## src/rtl/mem_wb_writeback.sv

```systemverilog
// Write-back end of the MEM/WB pipeline: resolves write data/destination, commits
// into the general register file, serves two bypassed ID read ports and counts retired writes.
module mem_wb_writeback #(
  parameter int DATA_WIDTH = 32,
  parameter int ADDR_WIDTH = 5,
  parameter int RA_INDEX   = 31
) (
  input  logic                  Clk,
  input  logic                  Reset,
  input  logic [DATA_WIDTH-1:0] ALUResult_WB,
  input  logic [DATA_WIDTH-1:0] ReadDataFromMem_WB,
  input  logic [DATA_WIDTH-1:0] NextInstruct_WB,
  input  logic [DATA_WIDTH-1:0] ReadData1_WB,
  input  logic [31:0]           Instruction_WB,
  input  logic [ADDR_WIDTH-1:0] WriteRegAddress_WB,
  input  logic [1:0]            MemtoReg_WB,
  input  logic [1:0]            RegDst_WB,
  input  logic                  RegWrite_WB,
  input  logic                  RegWriteSel_WB,
  input  logic                  Zero_WB,
  input  logic [ADDR_WIDTH-1:0] ReadAddr1,
  input  logic [ADDR_WIDTH-1:0] ReadAddr2,
  output logic [DATA_WIDTH-1:0] ReadData1,
  output logic [DATA_WIDTH-1:0] ReadData2,
  output logic [DATA_WIDTH-1:0] WBData,
  output logic [ADDR_WIDTH-1:0] WBAddr,
  output logic                  WBEnable,
  output logic [31:0]           WBCount
);

  localparam int NUM_REGS = 2 ** ADDR_WIDTH;

  logic [DATA_WIDTH-1:0] regs_q [NUM_REGS];
  logic [DATA_WIDTH-1:0] regs_d [NUM_REGS];
  logic [31:0]           wb_count_q;
  logic [31:0]           wb_count_d;

  logic [DATA_WIDTH-1:0] wb_data;
  logic [ADDR_WIDTH-1:0] wb_addr;
  logic                  wb_enable;
  logic                  unused_instr_bits;

  assign unused_instr_bits = ^{Instruction_WB[31:21], Instruction_WB[10:0]};

  always_comb begin
    wb_data = '0;
    unique case (MemtoReg_WB)
      2'b00:   wb_data = ALUResult_WB;
      2'b01:   wb_data = ReadDataFromMem_WB;
      2'b10:   wb_data = NextInstruct_WB;
      2'b11:   wb_data = ReadData1_WB;
      default: wb_data = '0;
    endcase
  end

  always_comb begin
    wb_addr = '0;
    unique case (RegDst_WB)
      2'b00:   wb_addr = ADDR_WIDTH'(Instruction_WB[20:16]);
      2'b01:   wb_addr = ADDR_WIDTH'(Instruction_WB[15:11]);
      2'b10:   wb_addr = ADDR_WIDTH'(RA_INDEX);
      2'b11:   wb_addr = WriteRegAddress_WB;
      default: wb_addr = '0;
    endcase
  end

  // RegWrite_WB gates first so unknown selects on idle cycles cannot enable a write
  assign wb_enable = RegWrite_WB & (~RegWriteSel_WB | Zero_WB) & (wb_addr != '0);

  always_comb begin
    regs_d = regs_q;
    if (wb_enable) begin
      regs_d[wb_addr] = wb_data;
    end
    wb_count_d = wb_count_q + {31'b0, wb_enable};
  end

  always_ff @(posedge Clk or posedge Reset) begin
    if (Reset) begin
      regs_q     <= '{default: '0};
      wb_count_q <= '0;
    end else begin
      regs_q     <= regs_d;
      wb_count_q <= wb_count_d;
    end
  end

  // Write-first bypass; suppressed during reset so readers see the cleared file
  always_comb begin
    ReadData1 = '0;
    ReadData2 = '0;
    if (!Reset) begin
      if (ReadAddr1 == '0)                      ReadData1 = '0;
      else if (wb_enable && ReadAddr1 == wb_addr) ReadData1 = wb_data;
      else                                      ReadData1 = regs_q[ReadAddr1];
      if (ReadAddr2 == '0)                      ReadData2 = '0;
      else if (wb_enable && ReadAddr2 == wb_addr) ReadData2 = wb_data;
      else                                      ReadData2 = regs_q[ReadAddr2];
    end
  end

  assign WBData   = wb_data;
  assign WBAddr   = wb_addr;
  assign WBEnable = wb_enable;
  assign WBCount  = wb_count_q;

endmodule
```

## config.mk

```make
export PLATFORM = asap7
export DESIGN_NAME = mem_wb_writeback
export DESIGN_NICKNAME = d
export VERILOG_FILES = /design/src/rtl/mem_wb_writeback.sv
export SDC_FILE = /design/constraint.sdc
export NUM_CORES = 2
export LEC_CHECK = 0
export ABC_AREA = 1
export BUFFER_PORTS_ARGS = -buffer_cell BUFx2_ASAP7_75t_R
export CORE_MARGIN = 2.5
export CORE_UTILIZATION = 30
export CORNER = TC
export CTS_CLUSTER_DIAMETER = 5
export DETAILED_ROUTE_END_ITERATION = 8
export GPL_TIMING_DRIVEN = 1
export SETUP_SLACK_MARGIN = 20.0
export SYNTH_ARGS = -nofsm -noshare
export SYNTH_HDL_FRONTEND = slang
export SYNTH_SLANG_ARGS = --single-unit
```

## constraint.sdc

```tcl
# times in ps, capacitances in fF
create_clock -name Clk -period 3950 [get_ports Clk]
set_input_delay 0 -clock Clk [delete_from_list [all_inputs] [get_ports Clk]]
set_output_delay 0 -clock Clk [all_outputs]
set_load 5 [all_outputs]
```

==> results.tsv <==
stage	metric	value	unit
clock_tree	Clk Latency, worst-skew pair	117	ps
setup_path	Worst EP arrival	662	ps
setup_path	CP startpoint kind	input pin	
die	die height	61.9	µm
timing	Worst Hold Slack	0.552	ps
clock_tree	Clock Path Buffers	4	
global_route	largest net degree at the start of global routing	150	
synth	Main synth FF type	DFFASRHQNx1	
placement	HPWL Detailed	20300	µm
synth	leading post-synthesis cells by cell area	DFFASRHQNx1 40%, AO21x1 26%, NOR2x1 9.5%	
status	failing checks	slew limit	
die	DIE AREA	3830	µm²
setup_path	WP data required	3950	ps
clock_tree	clk slew on worst S/H paths	12	ps
layout	share of layout cells above drive strength 1	0.138	
synth	post-synthesis register bit count	1024	
global_route	GRT busiest layer	M2	
layout	P&R area growth vs syn	14.7	%
die	die width	61.9	µm
status	status	complete, but fails checks	
synth	post-synth top area share	0.400	
global_route	M2 Usage GRT	0.229	
synth	Synth Warn #	1	
power	PD cells	1480	nW/µm²
clock_tree	CTS buffer count	174	
routing	M2 wire length	11100	µm
synth	Post-Syn Instances	7495	
layout	Reg area	388	µm²
setup_path	crit path max-delay cell type	BUFx3	
routing	M4 WL	5300	µm
layout	net count reported at finish	8739	
routing	total number of vias	82100	
synth	post-synth cell types	43	
placement	IO Port Bufs	295	
global_route	total global-route track usage	0.105	
die	Initial Utilization	0.303	
die	# rows	209	
global_route	M4 Use GR	0.0354	
timing	min Tclk post-route	662	ps
setup_path	endpoint class of the critical path	output port	
global_route	GR Util M3	0.215	
global_route	GRT Residual Overflow	0	
flow_run	max-cap viol count	0	
timing	Clock Skews	3.52	ps
clock_tree	Clock Tree Root	BUFx16f	
routing	routed len/inst	3.76	µm
setup_path	Top delay family on crit path	buffers and inverters	
clock_tree	clk sinks	1024	
routing	total wire length	35100	µm
timing	setup_tns	0	ps
timing	Final Hold Vio Count	0	
power	Pleak	764	nW
routing	First-pass DRT Iterations	6	
global_route	number of global-route vias before repair	69000	
synth	Async SR Flop Fraction	1.00	
min_path	HP Class	in -> reg	
timing	Slew Viols, Final	38	
setup_path	CP peak stage delay	106	ps
timing	Final Setup Violations	0	
timing	maximum clock rate	1510	MHz
timing	Tightest Pin Transition	332	ps
routing	via/cell ratio	8.81	
power	Max rail drop VDD	0.579	mV
timing	max_slew headroom	-0.0361	
timing	RSZ-0062 raised after global routing	false	
routing	WL M3	17000	µm
routing	Routed Antenna Nets	0	
layout	area of the multi-input gates	506	µm²
synth	mapped cell area	971	µm²
synth	Avg Inst Size Synth	0.130	µm²
clock_tree	CTS tree	built	
synth	Yosys top cell by area	DFFASRHQNx1	
die	# IOs	318	
clock_tree	H-tree levels	4	
synth	Commonest cells post-synth	2851 x AO21x1, 1056 x NOR2x1, 1024 x DFFASRHQNx1, 681 x BUFx2, 363 x NAND2x1	
routing	DRC Markers	0	
synth	most common cell in the netlist	AO21x1	
setup_path	largest fanout on the critical path	89	
synth	Seq/Total Area, Yosys	0.400	
timing	final worst path period share	0.168	
layout	Filler Cell Count	14500	
layout	Final Core Density	0.347	
setup_path	crit-path cells	BUFx8 -> INVx4 -> BUFx6f -> BUFx3 -> BUFx3 -> AO21x1 -> AO21x1 -> AOI21x1 -> OR3x1 -> NOR2x1 -> NOR2x1 -> OAI21x1 -> AOI21x1 -> BUFx2	
die	Core Area	3210	µm²
setup_path	Worst Path Buf+Inv	6	
global_route	first-pass GRT wire length	48200	µm
setup_path	critical path type	in -> out	
layout	diodes inserted	0	
placement	routability cong.	0.595	
routing	Initial DRC Count	2189	
logic make-up after synthesis:
family                    after synthesis  synth area share
and+or+nand+nor                      1845             0.174
xor gates and xnor gates               35           0.00578
DFF                                  1024             0.400
buffers and inverters                1042            0.0788
other                                   1         0.0000451
AOI/OAI and AO/OA                    3548             0.342
per-layer routing:
layer,vias to the layer above,share of wire
M1,26900,-
M2,46100,0.32
M3,8121,0.49
M4,946,0.15
M5,4,0.048
M6,0,0.00014
M7,-,0
stage by stage:
step	setup slack, ps	cell area, µm²	cells	total power (W)
3_3_place_gp	3317	1010	8826	0.000974
5_1_grt	3293	1110	9314	0.00169
6_report	3288	1110	9314	0.00165
4_1_cts	3351	1110	9312	0.00164
3_5_place_dp	3304	1010	8826	0.000979
2_1_floorplan	1072	1020	8518	0.000940
where the power goes:
group	switching [W]	internal, W
clock	0.000180	0.000479
combinational	0.000205	0.000221
sequential	0.000109	0.000454
state kept, by name (all words and copies together) (netlist names):
| name | cells |
|---|---|
| WBCount | 32 |
| regs_q | 992 |
worst paths after layout:
check,start,end,cells past startpoint,slack (ps)
max reg2reg,WBCount[5]$_DFF_PP0_,WBCount[28]$_DFF_PP0_,10,3613
max,ReadAddr2[0],ReadData2[21],14,3288
min reg2reg,regs_q[969]$_DFFE_PP0P_,regs_q[969]$_DFFE_PP0P_,2,72
min,ReadDataFromMem_WB[8],regs_q[296]$_DFFE_PP0P_,5,0.6
max in group asynchronous,Reset,regs_q[734]$_DFFE_PP0P_,10,3571
min in group asynchronous,Reset,regs_q[430]$_DFFE_PP0P_,8,22
layout by cell type (no fill, tap or decap), drive strengths merged:
cell type,count
AND2,57
OR2,9
NOR3,14
AND4,6
INV,323
OR4,5
AO22,32
OA22,1
AOI211,13
AOI22,20
OR3,57
AO32,60
AND3,194
NAND2,365
BUF,880
NOR2,1060
OA21,110
AO21,2851
OAI22,4
OA211,1
CKINVDC,6
AOI21,262
TIEHI,1024
OAI21,162
XOR2,35
AND5,1
DFFASRHQN,1024
OR5,11
NAND3,66
AO221,32
area by class of cell:
class,instances,share of cell area
flip-flops and latches,1024,0.348
repair buffers,649,0.0476
tie cells,1024,0.0402
clock buffers,231,0.0747
multi-input cells,5428,0.454
inverters,254,0.0105
well taps,629,0.0165
clock inverters,75,0.00771
tightest hold or removal path: stages:
cell     delay [ps]
BUFx2            15
AO221x1          45
INVx1            41
NOR2x1           16
AO21x1           20
repair_timing:
action | in CTS | in global routing
setup buffers | 0 | 0
hold buffers | 180 | 0
hold endpoints to repair | 648 | 0
No activity file was read; power rests on OpenSTA's default activity.
